$ cat config.mk
export PLATFORM = asap7
export DESIGN_NAME = clock_24_flat
export DESIGN_NICKNAME = d
export VERILOG_FILES = /design/src/rtl/clock_24_pkg.sv /design/src/rtl/clock_24_if.sv /design/src/rtl/clock_24_bcd_digit_counter.sv /design/src/rtl/clock_24.sv /design/src/flat_wrapper.sv
export SDC_FILE = /design/constraint.sdc
export NUM_CORES = 1
export LEC_CHECK = 0
export BUFFER_PORTS_ARGS = -buffer_cell BUFx2_ASAP7_75t_R
export CAP_MARGIN = 0
export CORE_ASPECT_RATIO = 2
export CORE_UTILIZATION = 34
export CORNER = BC
export DETAILED_ROUTE_END_ITERATION = 8
export PLACE_DENSITY_LB_ADDON = 0.25
export SLEW_MARGIN = 20
export SYNTH_ARGS = -nofsm -noshare
export SYNTH_HDL_FRONTEND = slang
export SYNTH_SLANG_ARGS = --single-unit
$ cat constraint.sdc
# times in ps, capacitances in fF
create_clock -name clk -period 310 [get_ports clk]
set_input_delay 31 -clock clk [delete_from_list [all_inputs] [get_ports clk]]
set_output_delay 31 -clock clk [all_outputs]
set_load 1 [all_outputs]
$ cat src/rtl/clock_24_pkg.sv
// rtl/clock_24_pkg.sv - shared digit limits and widths for the clock_24 time-of-day counter
// Contents: per-digit maximum values, the 23:59 wrap point and digit widths.
package clock24_pkg;

  localparam int MIN1_MAX        = 9;
  localparam int MIN10_MAX       = 5;
  localparam int HOUR1_MAX       = 9;
  localparam int HOUR_WRAP_TENS  = 2;
  localparam int HOUR_WRAP_UNITS = 3;

  localparam int MIN1_W   = 4;
  localparam int MIN10_W  = 3;
  localparam int HOUR1_W  = 4;
  localparam int HOUR10_W = 2;

endpackage

$ cat src/rtl/clock_24_if.sv
// rtl/clock_24_if.sv - HH:MM BCD digit bundle produced by clock_24
// Signals: min1 (minutes units), min10 (minutes tens), hour1 (hours units), hour10 (hours tens).
// Modports: master drives the digits, slave observes them.
interface clock_24_if;
  import clock24_pkg::*;

  logic [MIN1_W-1:0]   min1;
  logic [MIN10_W-1:0]  min10;
  logic [HOUR1_W-1:0]  hour1;
  logic [HOUR10_W-1:0] hour10;

  modport master (output min1, output min10, output hour1, output hour10);
  modport slave  (input  min1, input  min10, input  hour1, input  hour10);
endinterface

$ cat src/rtl/clock_24_bcd_digit_counter.sv
// rtl/clock_24_bcd_digit_counter.sv - one wrapping decimal digit of the time-of-day chain
// Ports: clk, reset (async, active-high), inc (count enable), clr (sync clear),
//        q (digit value), carry (inc while q is at its maximum).
module bcd_digit_counter #(
  parameter int WIDTH = 4,
  parameter int MAX   = 9
) (
  input  logic             clk,
  input  logic             reset,
  input  logic             inc,
  input  logic             clr,
  output logic [WIDTH-1:0] q,
  output logic             carry
);

  localparam logic [WIDTH-1:0] QMAX = WIDTH'(MAX);

  // An out-of-range value is forced back to 0 on the next edge even
  // without inc, so a corrupted digit cannot persist.
  always_ff @(posedge clk or posedge reset) begin
    if (reset) begin
      q <= '0;
    end else if (clr || (q > QMAX)) begin
      q <= '0;
    end else if (inc) begin
      q <= (q == QMAX) ? '0 : q + 1'b1;
    end
  end

  assign carry = inc && (q == QMAX);

endmodule

$ cat src/rtl/clock_24.sv
// rtl/clock_24.sv - free-running 24-hour HH:MM counter, one minute per clk edge
// Ports: clk (one rising edge = one minute), reset (async, active-high, forces 00:00),
//        tod (clock_24_if master: min1, min10, hour1, hour10 straight from flops).
module clock_24
  import clock24_pkg::*;
(
  input  logic            clk,
  input  logic            reset,
  clock_24_if.master      tod
);

  logic [MIN1_W-1:0]   min1_q;
  logic [MIN10_W-1:0]  min10_q;
  logic [HOUR1_W-1:0]  hour1_q;
  logic [HOUR10_W-1:0] hour10_q;

  logic min1_carry;
  logic min10_carry;
  logic hour1_carry;
  logic hour10_carry;
  logic hour_clr;

  // Wrap 23:59 -> 00:00 by clearing both hour digits on the hour carry out
  // of 23. An hour10 overflow can only come from a corrupted state and is
  // folded into the same clear.
  assign hour_clr = (min10_carry
                     && (hour10_q == HOUR10_W'(HOUR_WRAP_TENS))
                     && (hour1_q  == HOUR1_W'(HOUR_WRAP_UNITS)))
                    || hour10_carry;

  bcd_digit_counter #(.WIDTH(MIN1_W), .MAX(MIN1_MAX)) u_min1 (
    .clk   (clk),
    .reset (reset),
    .inc   (1'b1),
    .clr   (1'b0),
    .q     (min1_q),
    .carry (min1_carry)
  );

  bcd_digit_counter #(.WIDTH(MIN10_W), .MAX(MIN10_MAX)) u_min10 (
    .clk   (clk),
    .reset (reset),
    .inc   (min1_carry),
    .clr   (1'b0),
    .q     (min10_q),
    .carry (min10_carry)
  );

  bcd_digit_counter #(.WIDTH(HOUR1_W), .MAX(HOUR1_MAX)) u_hour1 (
    .clk   (clk),
    .reset (reset),
    .inc   (min10_carry),
    .clr   (hour_clr),
    .q     (hour1_q),
    .carry (hour1_carry)
  );

  bcd_digit_counter #(.WIDTH(HOUR10_W), .MAX(HOUR_WRAP_TENS)) u_hour10 (
    .clk   (clk),
    .reset (reset),
    .inc   (hour1_carry),
    .clr   (hour_clr),
    .q     (hour10_q),
    .carry (hour10_carry)
  );

  assign tod.min1   = min1_q;
  assign tod.min10  = min10_q;
  assign tod.hour1  = hour1_q;
  assign tod.hour10 = hour10_q;

endmodule

$ cat src/flat_wrapper.sv
// flat-port wrapper written by rule: the top's interface ports become plain ports
module clock_24_flat import clock24_pkg::*;
  (clk, reset, tod_min1, tod_min10, tod_hour1, tod_hour10);
  clock_24_if tod_i ();
  input  logic clk;
  input  logic reset;
  output wire logic [$bits(tod_i.min1)-1:0] tod_min1;
  output wire logic [$bits(tod_i.min10)-1:0] tod_min10;
  output wire logic [$bits(tod_i.hour1)-1:0] tod_hour1;
  output wire logic [$bits(tod_i.hour10)-1:0] tod_hour10;
  assign tod_min1 = tod_i.min1;
  assign tod_min10 = tod_i.min10;
  assign tod_hour1 = tod_i.hour1;
  assign tod_hour10 = tod_i.hour10;
  clock_24 u_core (.clk(clk), .reset(reset), .tod(tod_i));
endmodule
# == After elaboration in Yosys (flattened, before gate mapping) ==
# Index checks and enable logic that the tools add are counted.
# W data, S select, Z words.
# totals
in_bits,2
reg_bits,13
out_inout_bits,13
# classes
mux,11
order_cmp,4
reduce_logical,11
eq_ne,5
addsub,4
# op_table
cell,n
$mux W4,5
$mux W3,3
$add A4 B1 Y4 const B,2
$eq A4 B4 Y1 const B,2
$gt A4 B4 Y1 const B,2
$mux W2,3
$reduce_bool A2 Y1,3
$logic_and A1 B1 Y1,5
$eq A4 B2 Y1 const B,1
$add A3 B1 Y3 const B,1
$eq A3 B3 Y1 const B,1
$gt A3 B3 Y1 const B,1
$logic_or A1 B1 Y1,3
$add A2 B1 Y2 const B,1
$eq A2 B2 Y1 const B,1
$gt A2 B2 Y1 const B,1

# == Depth between registers and ports, before layout ==
# Gate-level depths: netlist of the first run.
# depth
word_depth,7
ltp_mapped,5
mapped_depth_nobuf,4

# == Hierarchy ==
# Synthesis of the first run repeated with hierarchy kept, for this count alone.
# hier_totals
cells_unflattened,95
hier_area_um2,12.028
# modules_own_cells
mod,n_inst,cells_each,area_per_inst_um2,seq_area_each_um2
bcd_digit_counter at u_core.u_hour1 ...,2,27,3.630,1.516
bcd_digit_counter at u_core.u_min10,1,19,2.537,1.137
bcd_digit_counter at u_core.u_hour10,1,14,1.720,0.758
clock_24,1,8,0.510,0.000

# == Least setup slack after synthesis of the first run ==
# OpenSTA, ideal clock, no wires.
# synth_path
kind,reg2reg
from,register u_core.u_min1.q[1]
to,register u_core.u_hour1.q[2]
setup_ps,5.9
t_arrival_ps,162.9
period_less_slack_ps,168.9
setup_slack_ps,141.1
stages_incl_launch_ff,5
required_time_ps,304.1
cell_sequence,DFFASRHQNx1 NAND2x2 OR4x2 OR5x1 OA211x2
# synth_between
elab_chain_cells,7
elab_cells_between_ends,10
cone_classes,eq/ne: 1; mux: 1; reduce/logical: 8
# synth_rtl
item,line,source
"start, declared",clock_24_bcd_digit_counter.sv:12,"output logic [WIDTH-1:0] q,"
"start signal, assigned",clock_24_bcd_digit_counter.sv:26,q <= (q == QMAX) ? '0 : q + 1'b1;
$eq A4 B4 Y1 *,clock_24_bcd_digit_counter.sv:30,assign carry = inc && (q == QMAX);
$logic_and A1 B1 Y1 *,clock_24_bcd_digit_counter.sv:30,
"$logic_and A1 B1 Y1, on equally long branches","clock_24.sv:27, clock_24_bcd_digit_counter.sv:30",
"$logic_and A1 B1 Y1, on equally long branches","clock_24.sv:28, clock_24_bcd_digit_counter.sv:30",
$logic_or A1 B1 Y1,clock_24.sv:29,|| hour10_carry;
$logic_or A1 B1 Y1,clock_24_bcd_digit_counter.sv:23,end else if (clr || (q > QMAX)) begin
$mux W4 / $reduce_bool A2 Y1 (equally long branches),--,
"end signal, assigned",clock_24_bcd_digit_counter.sv:26,
"end, declared",clock_24_bcd_digit_counter.sv:12,
# Mark *: on every way between the ends. The rest lies on a longest branch, timed or not.
# A chain may end at the register's enable or synchronous reset.

# == Worst setup path after layout of the first run ==
# Same ends and word-level chain as after synthesis.

==> impl_results.md, run 1 <==
* Final-report setup violation count at 0
* Htree depth at 1
* Post-Synthesis Cells at 77
* I/O Buffers at 14
* # IOs at 15
* Comb pwr share at 3.8%
* Largest cells by area after synthesis: DFFASRHQNx1, AND2x2, AO21x1
* Post-Syn Area at 11.3 um^2
* Int Pwr at 0.0567 mW
* Slew @ Worst Pin at 81.4 ps
* Fmax at 5540 MHz
* Starting DRC count in detailed routing at 23
* Setup bufs post-CTS at 0
* CP Capture Type: flip-flop
* Post-DP HPWL at 177 um
* Routed wire length at 224 um
* Slew HR at 74.6%
* Switching Fraction at 29.4%
* Most frequent cells in the layout: BUFx2, DFFASRHQNx1, TIEHIx1
* Die Width at 6.08 um
* CP required at 337 ps
* Clock latency on the worst-skew pair at 30 ps
* Vias in the first global route at 789
* Die Span Y at 10.2 um
* Row count at 29
* Synth-to-Final Area Change at 30.4%
* Crit path arrival time at 208 ps
* Clock power frac at 47.3%
* Avg Cell Area, Syn at 0.147 um^2
* Switching pwr at 0.0236 mW
* Nets at 109
* Fin. Hold Viols at 0
* DRC viols at 0
* MaxCap Viol Count at 0
* DR vias/cell at 5.09
* Initial Util at 35.6%
* Hold_ws at 15.0 ps
* Synth top area share at 43.6%
* Antenna fix cells at 0
* Root Buffer: BUFx2
* Clock tree buffer depth at 2
* Critical path type: flip-flop to flip-flop
* Drt pass-1 iters at 2
* Die Area at 61.7 um^2
* Status: finished clean
* CTS Buf Count at 3
* Max-slew violation count at 0
* Finished Layout Cells at 164
* CTS tree: done
* Sequential power share at 48.9%
* Worst vdd ir at 0.00131 V
* GRT Residual Overflow at 0
* Hold_buf cts at 0
* Largest net degree at the start of global routing at 14
* Distinct cells, synth at 30
* Tcrit/Tclk final at 58.2%
* Post-Place Cells at 160
* Core region area at 31.7 um^2
* Final RePlAce weighted congestion at 0.492
* Via count at 834
* Crit-path max FO at 8
* WL/cell at 1.37 um
* GR Util All Layers at 4.75%
* Sequential area share after synthesis at 43.6%
* Clock skew at 1.32 ps
* Yosys top cell by area: DFFASRHQNx1
* Share of layout cells above drive strength 1 at 37.7%
* Ys Warns at 1
* Crit start category: flip-flop
* Post-DRT Antenna Nets at 0
* Commonest non-fill, non-tap cell in the layout: BUFx2
* Post-synthesis register bit count at 13
* Leakage power at 7.43 nW
* Post-cts gate resize count at 0
* Global-route wire length before repair at 347 um
* Pwr dens at 5450 mW/mm^2
* Min cycle time layout at 180 ps
* Clock Pin Slew Worst Setup and Hold Paths at 18 ps
* TNS Setup at 0 ps
* RSZ-0062 raised after global routing: no
* Hold WC Path Type: primary input to async pin
* Clock tree sinks at 13
## cell usage after synthesis
master,n
DFFASRHQNx1,13
INVx1,11
AND2x2,6
AO21x1,6
AND3x1,5
AND4x1,4
OR5x1,4
INVx2,3
OA211x2,2
OR3x1,2
OR4x2,2
AND5x1,1
AND5x2,1
AO22x1,1
AO31x2,1
AOI21x1,1
BUFx3,1
NAND2x1,1
NAND2x2,1
NAND3x1,1
OA21x2,1
OA31x2,1
OAI21x1,1
OAI22x1,1
OR2x2,1
OR3x4,1
TIEHIx1,1
XNOR2x1,1
XNOR2x2,1
XOR2x2,1
## metrics by stage
stage | util (%) | setup WS, ps | total power [mW] | instance area, um^2
2_1_floorplan | - | 141 | 0.0429 | 11.8
3_3_place_gp | 45.6 | 133 | 0.0435 | 14.4
3_5_place_dp | 45.6 | 132 | 0.0435 | 14.4
4_1_cts | 46.5 | 130 | 0.0820 | 14.7
5_1_grt | 46.5 | 125 | 0.0838 | 14.7
6_report | 46.5 | 130 | 0.0803 | 14.7
## power by group through the flow
stage          sequential [mW]  combinational (mW)  clock, mW
2_1_floorplan           0.0404             0.00250          0
3_3_place_gp            0.0404             0.00305          0
3_5_place_dp            0.0404             0.00308          0
4_1_cts                 0.0393             0.00308     0.0396
5_1_grt                 0.0392             0.00333     0.0413
6_report                0.0393             0.00305     0.0380
## logic make-up after synthesis
family | count (synthesis) | synth area share, %
and+or+nand+nor | 30 | 28.9
AOI/OAI and AO/OA | 15 | 16.1
xor gates and xnor gates | 3 | 4.39
DFF | 13 | 43.6
other | 1 | 0.387
buffers and inverters | 15 | 6.58
## registers in the layout, indices dropped and copies added, names as in the netlist
| register | cells |
|---|---|
| u_core.u_hour1.q | 4 |
| u_core.u_min1.q | 4 |
| u_core.u_hour10.q | 2 |
| u_core.u_min10.q | 3 |
## final cells by class
cell class              count  area, um^2
fillers                   186        17.0
multi-input cells          48        5.58
flip-flops and latches     13        4.93
well taps                  58        1.69
repair buffers             14        1.02
inverters                  14       0.656
tie cells                  13       0.569
clock buffers               4       0.292
## final timing paths
path | startpoint | endpoint | slack, ps | cells past startpoint
worst max-delay path | u_core.u_min1.q[1]$_DFF_PP0_ | u_core.u_hour1.q[2]$_DFFE_PP0P_ | 130 | 4
min in group clk | u_core.u_min10.q[2]$_DFFE_PP0P_ | u_core.u_min10.q[1]$_DFFE_PP0P_ | 53 | 1
worst max register to register | u_core.u_min1.q[1]$_DFF_PP0_ | u_core.u_hour1.q[2]$_DFFE_PP0P_ | 130 | 4
max in group asynchronous | reset | u_core.u_min1.q[0]$_DFF_PP0_ | 279 | 2
worst min-delay path | reset | u_core.u_hour10.q[1]$_DFFE_PP0P_ | 15 | 2
worst min register to register | u_core.u_min10.q[2]$_DFFE_PP0P_ | u_core.u_min10.q[1]$_DFFE_PP0P_ | 53 | 1
## routing by layer
layer | up-vias | GRT usage [%] | wire (um)
M1 | 317 | - | -
M2 | 456 | 7.29 | 65
M3 | 45 | 10.9 | 128
M4 | 16 | 1.78 | 16
M5 | 0 | 2.87 | 13
M6 | 0 | 0 | 0
M7 | - | 0 | 0
## critical path, cell delays in order, from the launching register on
cell         delay (ps)
DFFASRHQNx1          61
NAND2x2              12
OR4x2                42
OR5x1                34
OA211x2              26
Power figures use the tool's default switching activity.
==> run 2: changes to the inputs <==
- ABC_AREA: default -> 1
- clock period: 310 -> 165 ps (I/O delays scaled with it)
==> run 2 against run 1 <==
Compared with the run above: routed wire length down 4.9%; via count rose by 11%; combinational power increased by 84%; first-iteration DRC count fell by 65%; register-to-register slack got worse by 120 ps.
==> impl_results.md, run 2 <==
* Status: finished clean
* CTS tree: done
* Crit path arrival time at 178 ps (-30 ps)
* Finished Layout Cells at 208 (+27%)
* Synth top area share at 37.5% (-6.1 points)
* Fin. Hold Viols at 0 (unchanged)
* Ys flop type: DFFASRHQNx1
* GR Util M4 at 1.51% (-0.27 points)
* Final-report setup violation count at 0 (unchanged)
* Clock Pin Slew Worst Setup and Hold Paths at 18 ps (about the same)
* CP max stage cell: DFFASRHQNx1
* # IOs at 15 (unchanged)
* Post-Synthesis Cells at 100 (+30%)
* CP Capture Type: flip-flop
* Die Width at 6.40 um (+5.3%)
* Min cycle time layout at 160 ps (-20.3 ps)
* Most frequent cells after synthesis: INVx1, NOR2x1, DFFASRHQNx1, NAND2x1, OAI21x1
* Largest cells by area after synthesis: DFFASRHQNx1, NOR2x1, NAND2x1
* Share of layout cells above drive strength 1 at 37.5% (-0.24 points)
* CP required at 182 ps (-155 ps)
* Drt pass-1 iters at 2 (unchanged)
* Tcrit/Tclk final at 97.1% (+39 points)
* Largest net degree at the start of global routing at 14 (unchanged)
* Nets at 147 (+35%)
* Die Span Y at 10.8 um (+6.3%)
* Reg2reg start: u_core.u_min1.q[3]$_DFF_PP0_
* Crit-path cells: NOR2x1 -> INVx1 -> NOR2x1 -> NAND2x1 -> OAI21x1 -> OAI21x1 -> NAND2x1
* Vias in the first global route at 868 (+10%)
* Post-Syn Area at 13.2 um^2 (+16%)
* Filler Cell Count at 222 (+19%)
* CP max stage delay at 47 ps (-15 ps)
* Synth-to-Final Area Change at 37.0%
* Seq. cell area at 4.93 um^2 (unchanged)
* Core region area at 37.3 um^2 (+18%)
* Global-route wire length before repair at 365 um (+5.2%)
* Post-Place Cells at 203 (+27%)
* Top flop regs: u_core.u_hour1.q: 4 flops, u_core.u_min1.q: 4 flops, u_core.u_min10.q: 3 flops
* Worst vdd ir at 0.00276 V (+110%)
* Clock latency on the worst-skew pair at 31 ps (about the same)
* Starting DRC count in detailed routing at 8 (-65%)
* DRC viols at 0 (unchanged)
* GRT Residual Overflow at 0 (unchanged)
* Final RePlAce weighted congestion at 0.516 (+4.9%)
* Slew HR at 75.9% (+1.3 points)
* Root Buffer: BUFx2
* Slew @ Worst Pin at 77.2 ps (-4.21 ps)
* Post-DP HPWL at 179 um (+0.85%)
* Worst Path Buf+Inv at 1 (+1)
* Crit-path max FO at 3 (-5)
* Hold_ws at 0.462 ps (-14.5 ps)
* Clock tree sinks at 13 (unchanged)
* RSZ-0062 raised after global routing: yes
* Pwr dens at 8310 mW/mm^2 (+53%)
* Sequential area share after synthesis at 37.5% (-6.1 points)
* Count leader, synth: INVx1
* Max-slew violation count at 0 (unchanged)
* Leakage power at 11.1 nW (+50%)
* Multi-input logic area at 6.87 um^2 (+23%)
* Die Area at 69.0 um^2 (+12%)
* Routing usage on M3 at 8.42% (-2.5 points)
* CP top delay family: simple AND/OR/NAND/NOR gates
* Initial Util at 35.2% (-0.40 points)
* GR Util All Layers at 4.20% (-0.54 points)
* Clock skew at 2.14 ps (+0.824 ps)
* GR Util M2 at 8.78% (+1.5 points)
* Critical path type: flip-flop to flip-flop
* Post-cts gate resize count at 0 (unchanged)
* Setup bufs post-CTS at 0 (unchanged)
* Post-DRT Antenna Nets at 0 (unchanged)
* Avg Cell Area, Syn at 0.132 um^2 (-10%)
* FF-to-FF End: u_core.u_hour10.q[0]$_DFFE_PP0P_
* CTS Buf Count at 3 (unchanged)
* Yosys top cell by area: DFFASRHQNx1
* Fmax at 6240 MHz (+13%)
* Finished Core Util at 48.3% (+1.8 points)
* Distinct cells, synth at 22 (-27%)
* Antenna fix cells at 0 (unchanged)
* Worst R2R Path Depth at 7 (+3)
* Crit start category: flip-flop
* Clock tree buffer depth at 2 (unchanged)
* Hold_buf cts at 0 (unchanged)
* MaxCap Viol Count at 0 (unchanged)
* Async SR Flop Fraction at 100% (unchanged)
* Hold WC Path Type: primary input to async pin
* Setup ws final at 4.86 ps (-125 ps)
* Htree depth at 1 (unchanged)
* Via count at 926 (+11%)
* WL/cell at 1.02 um (-25%)
* Most frequent cells in the layout: INVx1, BUFx2, BUFx3
* R2R Setup Slk at 5 ps (-125 ps)
* I/O Buffers at 14 (unchanged)
* Row count at 32 (+10%)
* Ys Warns at 1 (unchanged)
* DR vias/cell at 4.45 (-12%)
* DP Worst Slack at 4.26 ps (-128 ps)
* Post-synthesis register bit count at 13 (unchanged)
* Routed wire length at 213 um (-4.9%)
* Layer with the highest usage: M2
run 2: cell types whose count changed after synthesis, moves of 3 or more:
cell,previous run,this run
AND4x1,4,0
AOI21x1,1,5
AO21x1,6,3
INVx1,11,18
OAI21x1,1,6
NAND2x2,1,4
NAND2x1,1,11
NOR2x1,0,14
OR5x1,4,0
AND3x1,5,1
run 2: worst reg2reg max path, stage by stage (launching register included):
cell         delay, ps
DFFASRHQNx1         47
NOR2x1              18
INVx1               12
NOR2x1              18
NAND2x1             17
OAI21x1             17
OAI21x1              9
NAND2x1             10
run 2: per-layer routing:
layer / share of wire (%) / wire [um]
M7: 0 / 0
M3: 52 / 111
M5: 2.8 / 6
M4: 4.7 / 10
M6: 0 / 0
M2: 40 / 85
run 2: kinds of logic (layout without fill, tap and decap cells):
logic type      Yosys count  in the layout  share of synthesized area, %
compound gates           18             18                          15.1
xor+xnor                  3              3                          3.66
buf+inv                  23             55                          9.98
flops                    13             13                          37.5
other cells               1             13                         0.333
simple gates             42             42                          33.5
run 2: worst max path at each step:
stage / from / endpoint / slack [ps] / cells past startpoint
after floorplan: u_core.u_min1.q[1]$_DFF_PP0_ / u_core.u_hour1.q[0]$_DFFE_PP0P_ / 2 / 6
after global placement: u_core.u_hour1.q[0]$_DFFE_PP0P_ / u_core.u_hour1.q[0]$_DFFE_PP0P_ / 7 / 6
after detailed placement: u_core.u_hour1.q[0]$_DFFE_PP0P_ / u_core.u_hour1.q[1]$_DFFE_PP0P_ / 4 / 6
after CTS: u_core.u_hour1.q[0]$_DFFE_PP0P_ / u_core.u_hour1.q[1]$_DFFE_PP0P_ / 3 / 6
after global routing: u_core.u_min1.q[3]$_DFF_PP0_ / u_core.u_hour10.q[0]$_DFFE_PP0P_ / -3 / 7
final: u_core.u_min1.q[3]$_DFF_PP0_ / u_core.u_hour10.q[0]$_DFFE_PP0P_ / 5 / 7
run 2: area by class of cell:
type / count / area share [%]
multi-input combinational: 63 / 38.1
sequential: 13 / 27.3
timing repair buffer: 31 / 14.2
tap: 64 / 10.4
inverter: 20 / 5.18
tie: 13 / 3.16
clock buffer: 4 / 1.62
run 2: report_power, final:
group          internal, mW  switching (mW)  total [mW]  leakage, nW
Clock                0.0322          0.0381      0.0703        0.174
Combinational      0.000486         0.00513     0.00562         9.54
Sequential           0.0738               0      0.0738         1.41
Total                 0.107          0.0432       0.150         11.1
run 2: stage by stage:
| stage | setup TNS (ps) | total power, mW | instance area, um^2 |
|---|---|---|---|
| after floorplan | 0 | 0.0806 | 13.7 |
| after global placement | 0 | 0.0815 | 17.6 |
| after detailed placement | 0 | 0.0815 | 17.6 |
| after CTS | 0 | 0.151 | 17.9 |
| after global routing | -6.78 | 0.155 | 18.0 |
| final | 0 | 0.150 | 18.0 |
